--- src/rtl/decode_stage.sv ---
// RV32I decode stage: registered decode fields behind a valid/ready handshake,
// with a pending-write scoreboard that stalls read-after-write hazards.
module decode_stage #(
    parameter int XLEN        = 32,
    parameter int NREGS       = 32,
    parameter int STALL_CNT_W = 16,
    localparam int REG_AW     = $clog2(NREGS)
) (
    input  logic                   clk,
    input  logic                   rst_n,
    input  logic                   flush,
    input  logic                   in_valid,
    output logic                   in_ready,
    input  logic [31:0]            in_inst,
    input  logic [XLEN-1:0]        in_pc,
    output logic                   out_valid,
    input  logic                   out_ready,
    output logic [XLEN-1:0]        out_pc,
    output logic [31:0]            out_inst,
    output logic [REG_AW-1:0]      out_rs1,
    output logic [REG_AW-1:0]      out_rs2,
    output logic [REG_AW-1:0]      out_rd,
    output logic                   out_reg_we,
    output logic [1:0]             out_wb_sel,
    output logic                   out_illegal,
    input  logic                   wb_valid,
    input  logic [REG_AW-1:0]      wb_rd,
    output logic [STALL_CNT_W-1:0] stall_cnt
);
    localparam logic [6:0] OP_LOAD = 7'b0000011, OP_MISC = 7'b0001111,
                           OP_IMM  = 7'b0010011, OP_AUIPC = 7'b0010111,
                           OP_STORE = 7'b0100011, OP_OP = 7'b0110011,
                           OP_LUI  = 7'b0110111, OP_BRANCH = 7'b1100011,
                           OP_JALR = 7'b1100111, OP_JAL = 7'b1101111,
                           OP_SYS  = 7'b1110011;

    localparam logic [1:0] WB_ALU = 2'd0, WB_MEM = 2'd1, WB_PC4 = 2'd2, WB_SYS = 2'd3;

    logic [NREGS-1:0]  sb, sb_nxt;
    logic [REG_AW-1:0] rs1, rs2, rd;
    logic              we, illegal, use_rs1, use_rs2, hazard, issue, room;
    logic [1:0]        wb_sel;

    assign rs1 = REG_AW'(in_inst[19:15]);
    assign rs2 = REG_AW'(in_inst[24:20]);
    assign rd  = REG_AW'(in_inst[11:7]);

    always_comb begin
        we      = 1'b0;
        wb_sel  = WB_ALU;
        illegal = 1'b0;
        use_rs1 = 1'b1;
        use_rs2 = 1'b0;
        unique case (in_inst[6:0])
            OP_OP:               begin we = 1'b1; use_rs2 = 1'b1; end
            OP_IMM:              we = 1'b1;
            OP_LUI, OP_AUIPC:    begin we = 1'b1; use_rs1 = 1'b0; end
            OP_LOAD:             begin we = 1'b1; wb_sel = WB_MEM; end
            OP_JAL:              begin we = 1'b1; wb_sel = WB_PC4; use_rs1 = 1'b0; end
            OP_JALR:             begin we = 1'b1; wb_sel = WB_PC4; end
            OP_SYS:              begin we = 1'b1; wb_sel = WB_SYS; end
            OP_STORE, OP_BRANCH: use_rs2 = 1'b1;
            OP_MISC:             use_rs1 = 1'b0;
            default:             begin illegal = 1'b1; use_rs1 = 1'b0; end
        endcase
        // Quadrant bits are part of every legal opcode above; kept explicit for clarity.
        if (in_inst[1:0] != 2'b11) begin
            illegal = 1'b1;
            we      = 1'b0;
            use_rs1 = 1'b0;
            use_rs2 = 1'b0;
        end
        if (rd == '0) we = 1'b0;
    end

    // Registered scoreboard only; a same-cycle writeback does not unblock.
    assign hazard   = (use_rs1 && sb[rs1]) || (use_rs2 && sb[rs2]);
    assign room     = !out_valid || out_ready;
    assign in_ready = rst_n && !flush && !hazard && room;
    assign issue    = in_valid && in_ready;

    always_comb begin
        sb_nxt = sb;
        if (wb_valid) sb_nxt[wb_rd] = 1'b0;
        if (issue && we) sb_nxt[rd] = 1'b1;   // set after clear: set wins
    end

    always_ff @(posedge clk) begin
        if (!rst_n) begin
            out_valid   <= 1'b0;
            out_pc      <= '0;
            out_inst    <= '0;
            out_rs1     <= '0;
            out_rs2     <= '0;
            out_rd      <= '0;
            out_reg_we  <= 1'b0;
            out_wb_sel  <= '0;
            out_illegal <= 1'b0;
            sb          <= '0;
            stall_cnt   <= '0;
        end else begin
            if (flush) begin
                out_valid <= 1'b0;
                sb        <= '0;
            end else begin
                sb <= sb_nxt;
                if (issue) begin
                    out_valid   <= 1'b1;
                    out_pc      <= in_pc;
                    out_inst    <= in_inst;
                    out_rs1     <= rs1;
                    out_rs2     <= rs2;
                    out_rd      <= rd;
                    out_reg_we  <= we;
                    out_wb_sel  <= wb_sel;
                    out_illegal <= illegal;
                end else if (out_valid && out_ready) begin
                    out_valid <= 1'b0;
                end
                if (in_valid && hazard && room && !(&stall_cnt))
                    stall_cnt <= stall_cnt + STALL_CNT_W'(1);
            end
        end
    end
endmodule

--- config.mk ---
export PLATFORM = ihp-sg13g2
export DESIGN_NAME = decode_stage
export DESIGN_NICKNAME = d
export VERILOG_FILES = /design/src/rtl/decode_stage.sv
export SDC_FILE = /design/constraint.sdc
export NUM_CORES = 1
export LEC_CHECK = 0
export BUFFER_PORTS_ARGS = -buffer_cell sg13g2_buf_2
export CAP_MARGIN = 20
export CORE_MARGIN = 20
export CORE_UTILIZATION = 55
export DETAILED_ROUTE_END_ITERATION = 12
export GPL_TIMING_DRIVEN = 0
export HOLD_SLACK_MARGIN = 0.06
export PLACE_DENSITY = 0.85
export SLEW_MARGIN = 20
export SYNTH_ARGS = -nofsm -noshare
export SYNTH_HDL_FRONTEND = slang
export SYNTH_SLANG_ARGS = --single-unit
--- constraint.sdc ---
create_clock -name clk -period 2.57 [get_ports clk]
set_input_delay 0.257 -clock clk [delete_from_list [all_inputs] [get_ports clk]]
set_output_delay 0.257 -clock clk [all_outputs]
set_load 0.02 [all_outputs]
--- ihp-sg13g2_excerpts/config.mk ---
# Excerpt of ihp-sg13g2/config.mk
# The design's config.mk overrides what is set with ?=.
export DONT_USE_CELLS += \
sg13g2_lgcp_1 \
sg13g2_sighold \
sg13g2_slgcp_1 \
sg13g2_dfrbp_2
export MIN_ROUTING_LAYER    ?= Metal2
export MAX_ROUTING_LAYER    ?= Metal5
--- ihp-sg13g2_excerpts/tech.lef ---
# Excerpt of ihp-sg13g2/lef/sg13g2_tech.lef
LAYER Metal1
  TYPE ROUTING ;
  DIRECTION HORIZONTAL ;
  PITCH 0.42 ;
  WIDTH 0.16 ;
END Metal1
LAYER Metal2
  TYPE ROUTING ;
  DIRECTION VERTICAL ;
  PITCH 0.48 ;
  WIDTH 0.20 ;
END Metal2
LAYER Metal3
  TYPE ROUTING ;
  DIRECTION HORIZONTAL ;
  PITCH 0.42 ;
  WIDTH 0.20 ;
END Metal3
LAYER Metal4
  TYPE ROUTING ;
  DIRECTION VERTICAL ;
  PITCH 0.48 ;
  WIDTH 0.20 ;
END Metal4
LAYER Metal5
  TYPE ROUTING ;
  DIRECTION HORIZONTAL ;
  PITCH 0.42 ;
  WIDTH 0.20 ;
END Metal5
# Excerpt of ihp-sg13g2/lef/sg13g2_stdcell.lef
SITE CoreSite
  CLASS CORE ;
  SIZE 0.48 BY 3.78 ;
END CoreSite
--- ihp-sg13g2_excerpts/setRC.tcl ---
# Excerpt of ihp-sg13g2/setRC.tcl
# Resistance in kohm and capacitance in pF, per um of wire. Final timing uses extracted values instead.
set_layer_rc -layer Metal2 -resistance 2.53519E-03 -capacitance 1.69121E-04
set_layer_rc -layer Metal3 -resistance 1.54329E-03 -capacitance 1.82832E-04
set_layer_rc -layer Metal4 -resistance 6.31424E-04 -capacitance 1.66454E-04
set_layer_rc -layer Metal5 -resistance 6.84051E-04 -capacitance 8.57431E-05
set_wire_rc -signal -resistance 2.07259E-03 -capacitance 1.73072E-04
set_wire_rc -clock -resistance 2.48603E-03 -capacitance 1.44812E-04
--- ihp-sg13g2_excerpts/cells.lib ---
/* Parts of the Liberty data used for synthesis and timing (excerpt, values as in the source). It
   holds, for a selection of cell families, the type with the most instances after synthesis of run
   1. It also covers part of the worst setup path after layout of run 1. Delay tables are given for
   some arcs of that path, cut to the rows and columns near its slews and loads. Of an arc's
   conditions, only those that set its delay on the path are kept. Further tables are examples, with
   their first few index points only. Other cells, attributes and tables are omitted. */
/* ihp-sg13g2/lib/sg13g2_stdcell_typ_1p20V_25C.lib */
library (sg13g2_stdcell_typ_1p20V_25C) {
  delay_model : table_lookup;
  capacitive_load_unit (1,pf);
  leakage_power_unit : "1pW";
  time_unit : "1ns";
  voltage_unit : "1V";
  nom_temperature : 25;
  nom_voltage : 1.2;
  operating_conditions (sg13g2_stdcell_typ_1p20V_25C) {
    process : 1;
    temperature : 25;
    voltage : 1.2;
  }
  lu_table_template (TIMING_DELAY_7x7ds1) {
    variable_1 : input_net_transition;
    variable_2 : total_output_net_capacitance;
  }
  power_lut_template (passive_POWER_7x1ds1) {
    variable_1 : input_transition_time;
  }
  cell (sg13g2_a221oi_1) {
    area : 14.5152;
    pin (Y) {
      direction : "output";
      function : "!((A1*A2)+(B1*B2)+C1)";
      max_capacitance : 0.3;
      timing () {
        related_pin : "A2";
        timing_sense : negative_unate;
        timing_type : combinational;
        when : "(A1 * B1 * !B2 * !C1)";
        cell_rise (TIMING_DELAY_7x7ds1) {
          index_1 ("0.0966, 0.174");
          index_2 ("0.001, 0.0234");
          values ( \
            "0.148888, 0.349803", \
            "0.16945, 0.373222" \
          );
        }
      }
    }
    pin (A1) {
      direction : "input";
      capacitance : 0.00296655;
      rise_capacitance : 0.00294125;
      fall_capacitance : 0.00299185;
    }
    pin (A2) {
      direction : "input";
      capacitance : 0.00300247;
      rise_capacitance : 0.00305076;
      fall_capacitance : 0.00295419;
    }
    pin (B1) {
      direction : "input";
      capacitance : 0.00292453;
      rise_capacitance : 0.00291621;
      fall_capacitance : 0.00293285;
    }
    pin (B2) {
      direction : "input";
      capacitance : 0.00302059;
      rise_capacitance : 0.00308525;
      fall_capacitance : 0.00295594;
    }
    pin (C1) {
      direction : "input";
      capacitance : 0.0028559;
      rise_capacitance : 0.00293337;
      fall_capacitance : 0.00277843;
    }
  }
  cell (sg13g2_buf_1) {
    area : 7.2576;
    cell_leakage_power : 110.317;
    pin (X) {
      direction : "output";
      function : "A";
      max_capacitance : 0.3;
    }
    pin (A) {
      direction : "input";
      capacitance : 0.00226339;
      rise_capacitance : 0.00229273;
      fall_capacitance : 0.00223405;
    }
  }
  cell (sg13g2_dfrbpq_1) {
    area : 48.9888;
    cell_leakage_power : 510.516;
    pin (Q) {
      direction : "output";
      function : "IQ";
      max_capacitance : 0.3;
      timing () {
        related_pin : "CLK";
        timing_sense : non_unate;
        timing_type : rising_edge;
        cell_fall (TIMING_DELAY_7x7ds1) {
          index_1 ("0.0186, 0.0966, 0.174");
          index_2 ("0.001, 0.0234");
          values ( \
            "0.154285, 0.209118", \
            "0.191894, 0.246853", \
            "0.217177, 0.272107" \
          );
        }
      }
    }
    pin (CLK) {
      direction : "input";
      capacitance : 0.00276968;
      rise_capacitance : 0.00296935;
      fall_capacitance : 0.00253673;
      internal_power () {
        rise_power (passive_POWER_7x1ds1) {
          index_1 ("0.0186, 0.0966");
          values ( \
            "0.0110468, 0.0106605" \
          );
        }
      }
    }
    pin (D) {
      direction : "input";
      capacitance : 0.00141962;
      rise_capacitance : 0.00140953;
      fall_capacitance : 0.00142972;
    }
    pin (RESET_B) {
      direction : "input";
      capacitance : 0.00508666;
      rise_capacitance : 0.00509659;
      fall_capacitance : 0.00507838;
    }
    ff (IQ,IQN) {
      clear : "RESET_B'";
      clocked_on : "CLK";
      next_state : "D";
    }
  }
  cell (sg13g2_inv_1) {
    area : 5.4432;
    cell_leakage_power : 63.0032;
    pin (Y) {
      direction : "output";
      function : "!(A)";
      max_capacitance : 0.3;
    }
    pin (A) {
      direction : "input";
      capacitance : 0.00286745;
      rise_capacitance : 0.0029192;
      fall_capacitance : 0.00281571;
    }
  }
  cell (sg13g2_mux4_1) {
    area : 38.1024;
    pin (X) {
      direction : "output";
      function : "(A0*(!S0*!S1))+(A1*(S0*!S1))+(A2*(!S0*S1))+(A3*(S0*S1))";
      max_capacitance : 0.3;
      timing () {
        related_pin : "A2";
        timing_sense : positive_unate;
        timing_type : combinational;
        cell_fall (TIMING_DELAY_7x7ds1) {
          index_1 ("0.0186, 0.0966");
          index_2 ("0.001, 0.0234");
          values ( \
            "0.169884, 0.250933", \
            "0.201829, 0.282889" \
          );
        }
      }
    }
    pin (A0) {
      direction : "input";
      capacitance : 0.0027824;
      rise_capacitance : 0.00282588;
      fall_capacitance : 0.00273892;
    }
    pin (A1) {
      direction : "input";
      capacitance : 0.00275974;
      rise_capacitance : 0.00280055;
      fall_capacitance : 0.00271894;
    }
    pin (A2) {
      direction : "input";
      capacitance : 0.00278105;
      rise_capacitance : 0.0028228;
      fall_capacitance : 0.0027393;
    }
    pin (A3) {
      direction : "input";
      capacitance : 0.00284281;
      rise_capacitance : 0.00288339;
      fall_capacitance : 0.00280222;
    }
    pin (S0) {
      direction : "input";
      capacitance : 0.00824878;
      rise_capacitance : 0.00983066;
      fall_capacitance : 0.0066669;
    }
    pin (S1) {
      direction : "input";
      capacitance : 0.00501805;
      rise_capacitance : 0.0050733;
      fall_capacitance : 0.0049628;
    }
  }
  cell (sg13g2_nand2_1) {
    area : 7.2576;
    cell_leakage_power : 81.2456;
    pin (Y) {
      direction : "output";
      function : "!(A*B)";
      max_capacitance : 0.3;
    }
    pin (A) {
      direction : "input";
      capacitance : 0.00288593;
      rise_capacitance : 0.00292764;
      fall_capacitance : 0.00284422;
    }
    pin (B) {
      direction : "input";
      capacitance : 0.00297812;
      rise_capacitance : 0.00309603;
      fall_capacitance : 0.0028602;
    }
  }
  cell (sg13g2_nor3_1) {
    area : 9.072;
    pin (Y) {
      direction : "output";
      function : "!(A+B+C)";
      max_capacitance : 0.3;
      timing () {
        related_pin : "C";
        timing_sense : negative_unate;
        timing_type : combinational;
        cell_rise (TIMING_DELAY_7x7ds1) {
          index_1 ("0.0186, 0.0966");
          index_2 ("0.001, 0.0234");
          values ( \
            "0.05497, 0.255903", \
            "0.079928, 0.28532" \
          );
        }
      }
    }
    pin (A) {
      direction : "input";
      capacitance : 0.00301098;
      rise_capacitance : 0.00297013;
      fall_capacitance : 0.00305182;
    }
    pin (B) {
      direction : "input";
      capacitance : 0.00302226;
      rise_capacitance : 0.00301265;
      fall_capacitance : 0.00303188;
    }
    pin (C) {
      direction : "input";
      capacitance : 0.00289876;
      rise_capacitance : 0.00297618;
      fall_capacitance : 0.00282134;
    }
  }
  cell (sg13g2_o21ai_1) {
    area : 9.072;
    cell_leakage_power : 126.64;
    pin (Y) {
      direction : "output";
      function : "!((A1+A2)*B1)";
      max_capacitance : 0.3;
    }
    pin (A1) {
      direction : "input";
      capacitance : 0.00337155;
      rise_capacitance : 0.00346418;
      fall_capacitance : 0.00327892;
    }
    pin (A2) {
      direction : "input";
      capacitance : 0.0033406;
      rise_capacitance : 0.00352754;
      fall_capacitance : 0.00315366;
    }
    pin (B1) {
      direction : "input";
      capacitance : 0.00320963;
      rise_capacitance : 0.00329962;
      fall_capacitance : 0.00311964;
    }
  }
}
## The excerpt's cells in the synthesized netlist of run 1

Instances and area:

| cell type | number | total area (um^2) |
|---|---|---|
| nand2_1 | 172 | 1248.3 |
| o21ai_1 | 125 | 1134.0 |
| dfrbpq_1 | 117 | 5731.7 |
| buf_1 | 41 | 297.6 |
| inv_1 | 23 | 125.2 |
| nor3_1 | 10 | 90.7 |
| mux4_1 | 9 | 342.9 |
| a221oi_1 | 4 | 58.1 |
| types not in the excerpt (24) | 209 | 2492.8 |
| all cells | 710 | 11521.3 |

## Cell delays on the worst setup path of the routed design of run 1

Extracted parasitics: loads include the wires, and delays are computed at the effective capacitance, not at the whole load.

| launch | value |
|---|---|
| path type | reg2reg |
| launch clock arrival | 0.3575 ns |

Arcs:

| cell type | pins | transitions | input wire delay (ns) | input transition (ns) | fanout | load capacitance (pF) | cell delay (ns) | output arrival (ns) |
|---|---|---|---|---|---|---|---|---|
| dfrbpq_1 | CLK -> Q | rise -> fall | 0.0000 | 0.0225 | 3 | 0.0194 | 0.2012 | 0.5587 |
| mux2_1 | A1 -> X | fall -> fall | 0.0003 | 0.0674 | 1 | 0.0040 | 0.1267 | 0.6857 |
| mux4_1 | A2 -> X | fall -> fall | 0.0000 | 0.0382 | 1 | 0.0085 | 0.2049 | 0.8906 |
| nor3_1 | C -> Y | fall -> rise | 0.0001 | 0.0551 | 1 | 0.0049 | 0.1022 | 0.9929 |
| a221oi_1 | C1 -> Y | rise -> fall | 0.0001 | 0.1024 | 4 | 0.0195 | 0.1126 | 1.1056 |
| a221oi_1 | A2 -> Y | fall -> rise | 0.0003 | 0.1517 | 1 | 0.0045 | 0.1955 | 1.3014 |
| buf_4 | A -> X | rise -> rise | 0.0000 | 0.1338 | 6 | 0.0442 | 0.1627 | 1.4641 |
| buf_8 | A -> X | rise -> rise | 0.0008 | 0.0619 | 3 | 0.0177 | 0.0834 | 1.5483 |
| buf_1 | A -> X | rise -> rise | 0.0000 | 0.0241 | 8 | 0.0672 | 0.2393 | 1.7876 |
| buf_4 | A -> X | rise -> rise | 0.0008 | 0.2770 | 3 | 0.0215 | 0.1894 | 1.9778 |
| buf_1 | A -> X | rise -> rise | 0.0003 | 0.0486 | 8 | 0.0484 | 0.1975 | 2.1756 |
| nand2_1 | B -> Y | rise -> fall | 0.0007 | 0.2016 | 1 | 0.0044 | 0.0967 | 2.2730 |
| o21ai_1 | B1 -> Y | fall -> rise | 0.0000 | 0.0575 | 1 | 0.0154 | 0.0942 | 2.3673 |

| at the end point | value |
|---|---|
| arrival | 2.3676 ns |
| data required time | 2.7666 ns |
| setup slack | 0.3990 ns |

==> impl_metrics.json, run 1 <==
{
  "drv_fanout": 1,
  "p_leak_uw": 0.390,
  "fin_tns_setup_ps": 0,
  "critPathMaxStageDelay_ps": 240,
  "p_switching_uw": 998,
  "drc": 0,
  "initial_core_util_pct": 57.0,
  "fin_util_pct": 80.2,
  "clk_latency_ps": 360,
  "worstPathRequired_ps": 2770,
  "fin_nets": 1185,
  "n_tap_cell": 0,
  "fp.dieW_um": 185,
  "gr-total-overflow": 0,
  "grt_pass1_wl_um": 47000,
  "yosys-top-cells-area": "dfrbpq_1, nand2_1, o21ai_1, mux2_1, nand3_1",
  "reg2reg_from": "sb[7]",
  "reg2regPathDepth": 12,
  "critPathTopFamily": "buffers and inverters",
  "portBuffers": 164,
  "period_minus_slack_ps": 2170,
  "multi_input_area_mm2": 0.00484,
  "seqCellArea_mm2": 0.00573,
  "avgSynthCellArea_um2": 16.2,
  "worst_slew_pin_slew_ps": 380,
  "synth_cells": 710,
  "period_share_pct": 84.5,
  "core_mm2": 0.0202,
  "path_class": "flop to flop",
  "end_kind": "flop",
  "ys_seq_area_share_pct": 49.7,
  "placementRows": 37,
  "grt_usage_pct": 12.4,
  "r2r-end": "out_pc[5]",
  "ioPinCount": 176,
  "p_comb_share_pct": 7.2,
  "metal4_length_um": 2050,
  "drt-total-wl_um": 31700,
  "intPower_uw": 4570,
  "violations": "fanout limit",
  "path_cells": "mux2_1 > mux4_1 > nor3_1 > a221oi_1 > a221oi_1 > buf_4 > buf_8 > buf_1 > buf_4 > buf_1 > nand2_1 > o21ai_1",
  "wl_per_cell_um": 28.3,
  "die-area_mm2": 0.0341,
  "slew_headroom_pct": 84.8,
  "antenna_cells": 0,
  "drv_slew": 0,
  "switching_share_pct": 17.9,
  "drive_gt1_share_pct": 22.3,
  "yosysWarnings": 1,
  "whs_ps": 83.9,
  "clock.fmax_ghz": 0.461,
  "fillerInstances": 775,
  "worstSetupStartpointType": "flop",
  "synth.largest_area_cell": "dfrbpq_1",
  "max_cap_viol_count": 0,
  "synth_top_area_share_pct": 49.7,
  "die_h_um": 185,
  "clkSinkCount": 117,
  "cts_buffers": 49,
  "final-hold-violation-count": 0,
  "finClkSkew_ps": 8.02,
  "dr.first_iter.drc_count": 492,
  "syn_area_mm2": 0.0115,
  "synthFlopType": "dfrbpq_1",
  "fin_cells": 1119,
  "synth.distinct_cells": 32,
  "route.metal3.wl_um": 12300,
  "power.density_mw_per_mm2": 343,
  "antenna_found_initial": 0,
  "hold_end": "out_pc[25]",
  "cts_max_path_buffers": 3,
  "cp_slowest_cell": "buf_1",
  "clk_pin_slew_ps": 30,
  "h-tree-depth": 5,
  "place_inst": 1026,
  "outcome": "finished with violations",
  "holdCritPathClass": "input pin to flop",
  "r2r_slack_ps": 400,
  "ys_seq_elements": 117,
  "cp.arrival_ps": 2370,
  "final.setup.worst_slack_ps": 399,
  "pwr-share-clk_pct": 46.8,
  "path_max_fanout": 8,
  "tritoncts": "built",
  "metal2Wirelength_um": 17400,
  "finalSetupViolCount": 0,
  "ir_drop_v": 0.00391,
  "cp.buffers_inverters": 5,
  "viasPerCell": 5.90,
  "pre_cts_ws_ps": 149,
  "cts_root_buf": "buf_8",
  "pwr-share-seq_pct": 46.0,
  "grt_pass1_vias": 6345,
  "rsz0062_at_grt": "no",
  "vias": 6598,
  "grt_max_degree": 17,
  "gp_congestion": 0.519,
  "dr.pass1.iters": 5,
  "area_growth_pct": 40.7,
  "dp_hpwl_um": 22200,
  "worstHoldPathCells": 3,
  "min-delay-start": "in_pc[25]",
  "drtAntennaViolNets": 0
}
-- layer usage --
layer   share of wire, %  global-route usage [%]
Metal4               6.5                   0.545
Metal3                39                    16.6
Metal5             0.013                       0
Metal2                55                    34.5
-- area by class of cell --
| cell class | count | share of cell area, % |
|---|---|---|
| repair buffers | 233 | 14.1 |
| multi-input cells | 500 | 29.8 |
| flip-flops and latches | 117 | 35.3 |
| clock inverters | 11 | 0.369 |
| tie cells | 117 | 5.24 |
| inverters | 23 | 0.772 |
| plain buffers | 69 | 5.07 |
| clock buffers | 49 | 9.28 |
-- layout by cell type, fill, tap and decap left out --
cell type / count
buf_4: 15
nand3b_1: 3
or2_1: 2
dfrbpq_1: 117
a21o_1: 2
a21oi_1: 13
buf_8: 41
nor2b_1: 10
or3_1: 6
mux2_1: 22
o21ai_1: 125
a22oi_1: 5
inv_1: 34
buf_2: 167
dlygate4sd3_1: 33
nor3_2: 6
nor2_2: 1
buf_16: 18
and2_1: 15
a221oi_1: 4
nor2_1: 16
nor4_1: 4
mux4_1: 9
nor4_2: 1
xnor2_1: 1
nand2b_1: 16
nor3_1: 10
tiehi: 117
buf_1: 77
nand4_1: 11
and3_1: 5
nand3_1: 41
nand2_1: 172
-- synthesized netlist by cell type, drive strengths merged, types with 2 or more instances --
master and instances:
nand2 172, o21ai 125, dfrbpq 117, buf 69
nand3 41, inv 23, mux2 22, nor2 17
nand2b 16, nor3 16, and2 15, a21oi 13
nand4 11, nor2b 10, mux4 9, or3 6
a22oi 5, and3 5, nor4 5, a221oi 4
nand3b 3, a21o 2, or2 2
-- per-stage QoR --
stage,area [um2],power [uW]
CTS,16200,5540
floorplan,12400,2780
global route,16200,5700
global placement,13900,2910
finish,16200,5560
detailed placement,14100,2930
-- cells by family after synthesis --
| group | share of synthesized area [%] |
|---|---|
| AND/OR/NAND/NOR | 23.3 |
| AO/OA/AOI/OAI | 12.1 |
| flip-flops | 49.7 |
| buffers and inverters | 8.22 |
| multiplexers | 6.44 |
| XOR/XNOR | 0.126 |
| other | 0.0630 |
-- how the worst max path moves through the flow --
stage | from | endpoint | slack [ps] | cells past startpoint
final | sb[7] | out_pc[5] | 400 | 12
after detailed placement | in_inst[17] | out_pc[6] | 150 | 15
after global placement | in_inst[18] | sb[5] | 780 | 9
after CTS | sb[7] | out_pc[6] | 450 | 12
after global routing | sb[15] | out_pc[7] | 270 | 12
after floorplan | in_inst[17] | sb[25] | 960 | 11
-- worst register-to-register path, stage delays in order, from the launching register on --
cell and delay, ps:
dfrbpq_1 200, mux2_1 130, mux4_1 200, nor3_1 100, a221oi_1 110, a221oi_1 200, buf_4 160, buf_8 80
buf_1 240, buf_4 190, buf_1 200, nand2_1 100, o21ai_1 90
-- power by group through the flow --
| stage | clock network, uW | logic [uW] | registers (uW) |
|---|---|---|---|
| after floorplan | 0 | 176 | 2600 |
| final | 2600 | 403 | 2560 |
| after global routing | 2710 | 432 | 2560 |
| after detailed placement | 0 | 354 | 2570 |
| after global placement | 0 | 334 | 2570 |
| after CTS | 2590 | 389 | 2560 |
-- sequential cells by signal, summed over array words and instances (netlist names) --
name and cells:
out_illegal 1, out_reg_we 1, sb 32, out_inst 32
out_wb_sel 2, out_valid 1, out_pc 32, stall_cnt 16
-- what timing repair did --
| action | CTS | global route |
|---|---|---|
| endpoints found under the hold margin | 33 | 0 |
| hold buffers | 33 | 0 |
| gates resized for setup | 0 | 0 |
| setup endpoints to repair | 0 | 0 |
| setup buffers | 0 | 0 |
No activity file was read; power rests on OpenSTA's default activity.
==> run 2: changes to the inputs <==
--- a/config.mk
+++ b/config.mk
@@ -8,11 +8,11 @@
 export BUFFER_PORTS_ARGS = -buffer_cell sg13g2_buf_2
 export CAP_MARGIN = 20
 export CORE_MARGIN = 20
-export CORE_UTILIZATION = 55
+export CORE_UTILIZATION = 49
 export DETAILED_ROUTE_END_ITERATION = 12
 export GPL_TIMING_DRIVEN = 0
 export HOLD_SLACK_MARGIN = 0.06
-export PLACE_DENSITY = 0.85
+export PLACE_DENSITY = 0.8
 export SLEW_MARGIN = 20
 export SYNTH_ARGS = -nofsm -noshare
 export SYNTH_HDL_FRONTEND = slang
==> constraint.sdc (replaced) <==
create_clock -name clk -period 1.9 [get_ports clk]
set_input_delay 0.19 -clock clk [delete_from_list [all_inputs] [get_ports clk]]
set_output_delay 0.19 -clock clk [all_outputs]
set_load 0.02 [all_outputs]
==> impl_metrics.json, run 2 (synthesized netlist as in run 1, its figures left out) <==
{
  "outcome": "finished with violations",
  "violations": "fanout limit",
  "worst_slew_pin_slew_ps": 376,
  "clk_latency_ps": 370,
  "grt_pass1_wl_um": 47400,
  "end_kind": "flop",
  "n_tap_cell": 0,
  "period_minus_slack_ps": 1840,
  "drtAntennaViolNets": 0,
  "critPathTopFamily": "buffers and inverters",
  "viasPerCell": 5.79,
  "gr-total-overflow": 0,
  "antenna_cells": 0,
  "top_layer": "Metal4",
  "path_class": "flop to flop",
  "tritoncts": "built",
  "grt_max_degree": 17,
  "worstPathRequired_ps": 2120,
  "grt_pass1_vias": 6527,
  "holdCritPathClass": "input pin to flop",
  "max_cap_viol_count": 0,
  "initial_core_util_pct": 51.0,
  "p_leak_uw": 0.512,
  "reg2regPathDepth": 11,
  "drive_gt1_share_pct": 23.1,
  "vias": 6662,
  "fillerInstances": 939,
  "worstSetupStartpointType": "flop",
  "fp.dieW_um": 193,
  "ioPinCount": 176,
  "grt_usage_pct": 11.3,
  "dr.first_iter.drc_count": 495,
  "whs_ps": 87.9,
  "slew_headroom_pct": 85.0,
  "core_mm2": 0.0226,
  "cp.arrival_ps": 2070,
  "drt-total-wl_um": 32300,
  "period_share_pct": 97.0,
  "antenna_found_initial": 0,
  "route.metal3.wl_um": 12600,
  "worstHoldPathCells": 3,
  "dp_hpwl_um": 22700,
  "drc": 0,
  "ir_drop_v": 0.00741,
  "die_h_um": 193,
  "power.density_mw_per_mm2": 452,
  "cts_root_buf": "buf_8",
  "clkSinkCount": 117,
  "layout_common_cells": "buf_2, nand2_1, o21ai_1, dfrbpq_1, tiehi",
  "cp_slowest_cell": "mux4_1",
  "path_cells": "mux2_1 > mux4_1 > nor3_2 > nor2_2 > a221oi_1 > buf_4 > buf_8 > buf_4 > buf_4 > buf_2 > o21ai_1",
  "die-area_mm2": 0.0374,
  "reg_top3": "out_inst: 32 flops, out_pc: 32 flops, sb: 32 flops",
  "metal2Wirelength_um": 17500,
  "final-hold-violation-count": 0,
  "critPathMaxStageDelay_ps": 210,
  "finalSetupViolCount": 0,
  "clock.fmax_ghz": 0.543,
  "wl_per_cell_um": 28.0,
  "cp.buffers_inverters": 5,
  "design_power_total_uw": 7580,
  "finClkSkew_ps": 15.1,
  "portBuffers": 164,
  "drv_slew": 0,
  "area_growth_pct": 45.4,
  "h-tree-depth": 5,
  "crit_top_cell": "buf_4",
  "dr.pass1.iters": 5,
  "cts_buffers": 49,
  "drv_fanout": 1,
  "mostFrequentLayoutCell": "buf_2",
  "metal4_length_um": 2140,
  "cts_max_path_buffers": 3,
  "gp_congestion": 0.527,
  "fin_nets": 1216,
  "placementRows": 39,
  "clk_pin_slew_ps": 30,
  "path_max_fanout": 8,
  "crit_cells": 11
}
## run 2: cell count changes in the layout (fill, tap and decap cells not counted), sizes merged
cell         previous run  this run
dlygate4sd3            33        59
buf                   318       323
## run 2: cell type report
class | instances | area (um2) | area share [%]
Clock inverter | 11 | 59.9 | 0.357
Multi-Input combinational cell | 500 | 4840 | 28.9
Tie cell | 117 | 849 | 5.07
Timing Repair Buffer | 264 | 2820 | 16.8
Clock buffer | 49 | 1500 | 8.98
Sequential cell | 117 | 5730 | 34.2
Buffer | 69 | 822 | 4.91
Inverter | 23 | 125 | 0.747
## run 2: final timing paths
| kind | startpoint | to | slack [ps] |
|---|---|---|---|
| worst min-delay path | in_inst[15] | out_inst[15] | 90 |
| worst min register to register | out_inst[0] | out_inst[0] | 290 |
| worst max-delay path | sb[8] | out_pc[15] | 60 |
| worst max register to register | sb[8] | out_pc[15] | 60 |
## run 2: stage by stage
step	utilization [%]	setup WS (ps)	area (um2)	TNS, ps	instances
after floorplan	-	359	12400	0	826
after global placement	61.4	158	13900	0	990
after detailed placement	62.5	-472	14100	-26810	1026
after CTS	73.8	4.98	16700	0	1147
after global routing	74.2	-10.2	16800	-25.1	1150
final	74.2	57.1	16800	0	1150
## run 2: power by group
part           internal, uW  switching [uW]
combinational           273             314
clock                  2510            1020
sequential             3430            29.0
## run 2: routing by layer
| layer | up-vias | global-route usage [%] |
|---|---|---|
| Metal1 | 3260 | - |
| Metal2 | 3074 | 31.0 |
| Metal3 | 328 | 15.6 |
| Metal4 | 0 | 0.481 |
| Metal5 | - | 0 |
## run 2: timing repair
action	in CTS	in global routing
pin swaps	2	7
setup buffers	2	3
resized for setup	7	17
hold buffers	59	0
endpoints found under the hold margin	59	0
setup endpoints to repair	52	65
## run 2: worst register-to-register path, delay by kind of cell, from the launching register on
kind | cells | stage delay (ps)
AO/OA/AOI/OAI | 2 | 300
multiplexers | 2 | 350
AND/OR/NAND/NOR | 2 | 230
flip-flops | 1 | 200
buffers and inverters | 5 | 610
==> run 3: changes to the inputs <==
--- a/config.mk
+++ b/config.mk
@@ -5,6 +5,7 @@
 export SDC_FILE = /design/constraint.sdc
 export NUM_CORES = 1
 export LEC_CHECK = 0
+export ABC_AREA = 1
 export BUFFER_PORTS_ARGS = -buffer_cell sg13g2_buf_2
 export CAP_MARGIN = 20
 export CORE_MARGIN = 20
==> impl_metrics.json, run 3 <==
{
  "outcome": "finished with violations",
  "violations": "fanout limit",
  "place_inst": 1158,
  "drive_gt1_share_pct": 23.8,
  "initial_core_util_pct": 50.2,
  "portBuffers": 170,
  "cts_max_path_buffers": 3,
  "cp.arrival_ps": 2040,
  "clkSinkCount": 117,
  "cp.buffers_inverters": 3,
  "p_comb_share_pct": 7.8,
  "end_kind": "flop",
  "p_switching_uw": 1380,
  "slew_headroom_pct": 88.8,
  "hold_end": "out_inst[23]",
  "cp-startpoint": "stall_cnt[1]",
  "crit_top_cell": "nand2_2",
  "path_class": "flop to flop",
  "pre_cts_ws_ps": -489,
  "path_max_fanout": 8,
  "reg2reg_from": "stall_cnt[1]",
  "cp_slowest_cell": "dfrbpq_2",
  "core_mm2": 0.0233,
  "ioPinCount": 176,
  "synthFlopType": "dfrbpq_1",
  "ir_drop_v": 0.0104,
  "worstSetupStartpointType": "flop",
  "clk_latency_ps": 360,
  "period_share_pct": 95.2,
  "critPathMaxStageDelay_ps": 210,
  "mostFrequentLayoutCell": "buf_2",
  "tritoncts": "built",
  "gr-total-overflow": 0,
  "placementRows": 40,
  "grt_pass1_wl_um": 49300,
  "fin_util_pct": 73.7,
  "yosysMostFrequentCell": "nor2_1",
  "final-hold-violation-count": 0,
  "top_layer": "Metal5",
  "intPower_uw": 6190,
  "p_leak_uw": 0.517,
  "antenna_cells": 0,
  "synth.distinct_cells": 29,
  "avgSynthCellArea_um2": 14.1,
  "clock.fmax_ghz": 0.553,
  "max_cap_viol_count": 0,
  "pwr-share-clk_pct": 46.5,
  "fp.dieW_um": 195,
  "fin_cells": 1288,
  "vias": 7089,
  "pwr-share-seq_pct": 45.7,
  "ys_seq_area_share_pct": 49.0,
  "reg2regPathDepth": 17,
  "worstPathRequired_ps": 2130,
  "finalSetupViolCount": 0,
  "yosys-top-cells-count": "nor2_1, dfrbpq_1, nand3_1, nor3_1, nand2_1",
  "reg_top3": "out_inst: 32 flops, out_pc: 32 flops, sb: 32 flops",
  "clk_pin_slew_ps": 20,
  "dr.first_iter.drc_count": 453,
  "metal4_length_um": 1550,
  "min-delay-start": "in_inst[23]",
  "power.density_mw_per_mm2": 441,
  "drc": 0,
  "grt_max_degree": 17,
  "die-area_mm2": 0.0379,
  "r2r-end": "stall_cnt[11]",
  "period_minus_slack_ps": 1810,
  "holdCritPathClass": "input pin to flop",
  "metal2Wirelength_um": 17400,
  "layout_common_cells": "buf_2, nor2_1, tiehi, dfrbpq_1, nand3_1",
  "cts_root_buf": "buf_8",
  "worst_slew_pin_slew_ps": 280,
  "ys_seq_elements": 117,
  "synth_top_area_share_pct": 49.0,
  "synth_cells": 829,
  "dp_hpwl_um": 23300,
  "worstHoldPathCells": 3,
  "wl_per_cell_um": 25.2,
  "area_growth_pct": 46.7,
  "grt_pass1_vias": 7111,
  "antenna_found_initial": 0,
  "synth.largest_area_cell": "dfrbpq_1",
  "yosysWarnings": 1,
  "path_cells": "nand2_2 > nor2_2 > nand2_2 > nor2b_2 > nand3_1 > nor2b_2 > nand2_2 > nor2_2 > nand4_1 > buf_2 > nor2_2 > nand2b_2 > nand2_2 > buf_8 > buf_4 > nand2_2 > a21oi_2",
  "yosys-top-cells-area": "dfrbpq_1, nor2_1, nand3_1, nor3_1, nand2_1",
  "grt_usage_pct": 11.3,
  "gp_congestion": 0.594,
  "whs_ps": 101,
  "finClkSkew_ps": 7.83,
  "syn_area_mm2": 0.0117,
  "final.setup.worst_slack_ps": 91.6,
  "h-tree-depth": 5,
  "viasPerCell": 5.50,
  "fin_nets": 1354,
  "r2r_slack_ps": 90,
  "drv_slew": 0,
  "cts_buffers": 49,
  "n_tap_cell": 0,
  "critPathTopFamily": "simple AND/OR/NAND/NOR gates",
  "drv_fanout": 1,
  "switching_share_pct": 18.2,
  "drtAntennaViolNets": 0,
  "route.metal3.wl_um": 13500,
  "drt-total-wl_um": 32500,
  "die_h_um": 195,
  "dr.pass1.iters": 5
}
## run 3: changes by cell type after synthesis, sizes merged, moves of 8 or more
cell / delta
nor2: +166
nand3: +62
mux2: -22
nand2b: -10
inv: +35
o21ai: -83
a21oi: +39
and2: -15
mux4: -9
nor3: +59
nand4: -8
nand2: -78
## run 3: cell type report
cell class                 instances  area, um2
buffer                            68        575
fill                            1050       6130
clock buffer                      49       1500
inverter                          58        323
multi-input combinational        585       5110
clock inverter                    11       59.9
sequential                       117       5740
tie                              117        849
timing repair buffer             283       3010
## run 3: layer usage
layer / vias to the layer above / track usage [%]
Metal1: 3593 / -
Metal2: 3238 / 29.1
Metal3: 256 / 16.9
Metal4: 2 / 0.640
Metal5: - / 0
## run 3: through the flow
stage | cell area (um2) | setup TNS, ps | power, uW
finish | 17200 | 0 | 7570
CTS | 17000 | 0 | 7540
floorplan | 12500 | 0 | 3740
global route | 17200 | -41.5 | 7770
global placement | 14100 | -3200 | 3930
detailed placement | 14400 | -35250 | 3960
## run 3: worst max-delay path by stage
stage	cells past startpoint	slack, ps	end
after floorplan	14	250	stall_cnt[1]
after global placement	13	-130	out_pc[6]
after detailed placement	18	-490	out_pc[18]
after CTS	16	0.9	out_inst[3]
after global routing	17	-20	stall_cnt[10]
final	17	90	stall_cnt[11]
## run 3: power by group through the flow
stage | Combinational, uW | Sequential (uW) | Clock [uW]
final | 589 | 3460 | 3520
after global routing | 640 | 3460 | 3670
after CTS | 561 | 3460 | 3520
after detailed placement | 479 | 3480 | 0
after global placement | 451 | 3480 | 0
after floorplan | 226 | 3520 | 0
## run 3: repair_timing
item	in CTS	in global routing
setup endpoints to repair	45	95
hold endpoints to repair	61	0
gates resized for setup	8	31
setup buffers	3	7
hold buffers	60	0
cloned	0	0
pin swaps	0	4
## run 3: worst min-delay path, stage by stage
cell,delay [ps]
buf_2,90
nor2_1,90
nor3_1,50
## run 3: kinds of logic after synthesis
kind of cell | Yosys count | share of synthesized area, %
buffers and inverters | 126 | 7.59
AO/OA/AOI/OAI | 96 | 7.93
AND/OR/NAND/NOR | 477 | 34.0
flip-flops | 117 | 49.0
XOR/XNOR | 12 | 1.49
other | 1 | 0.0620
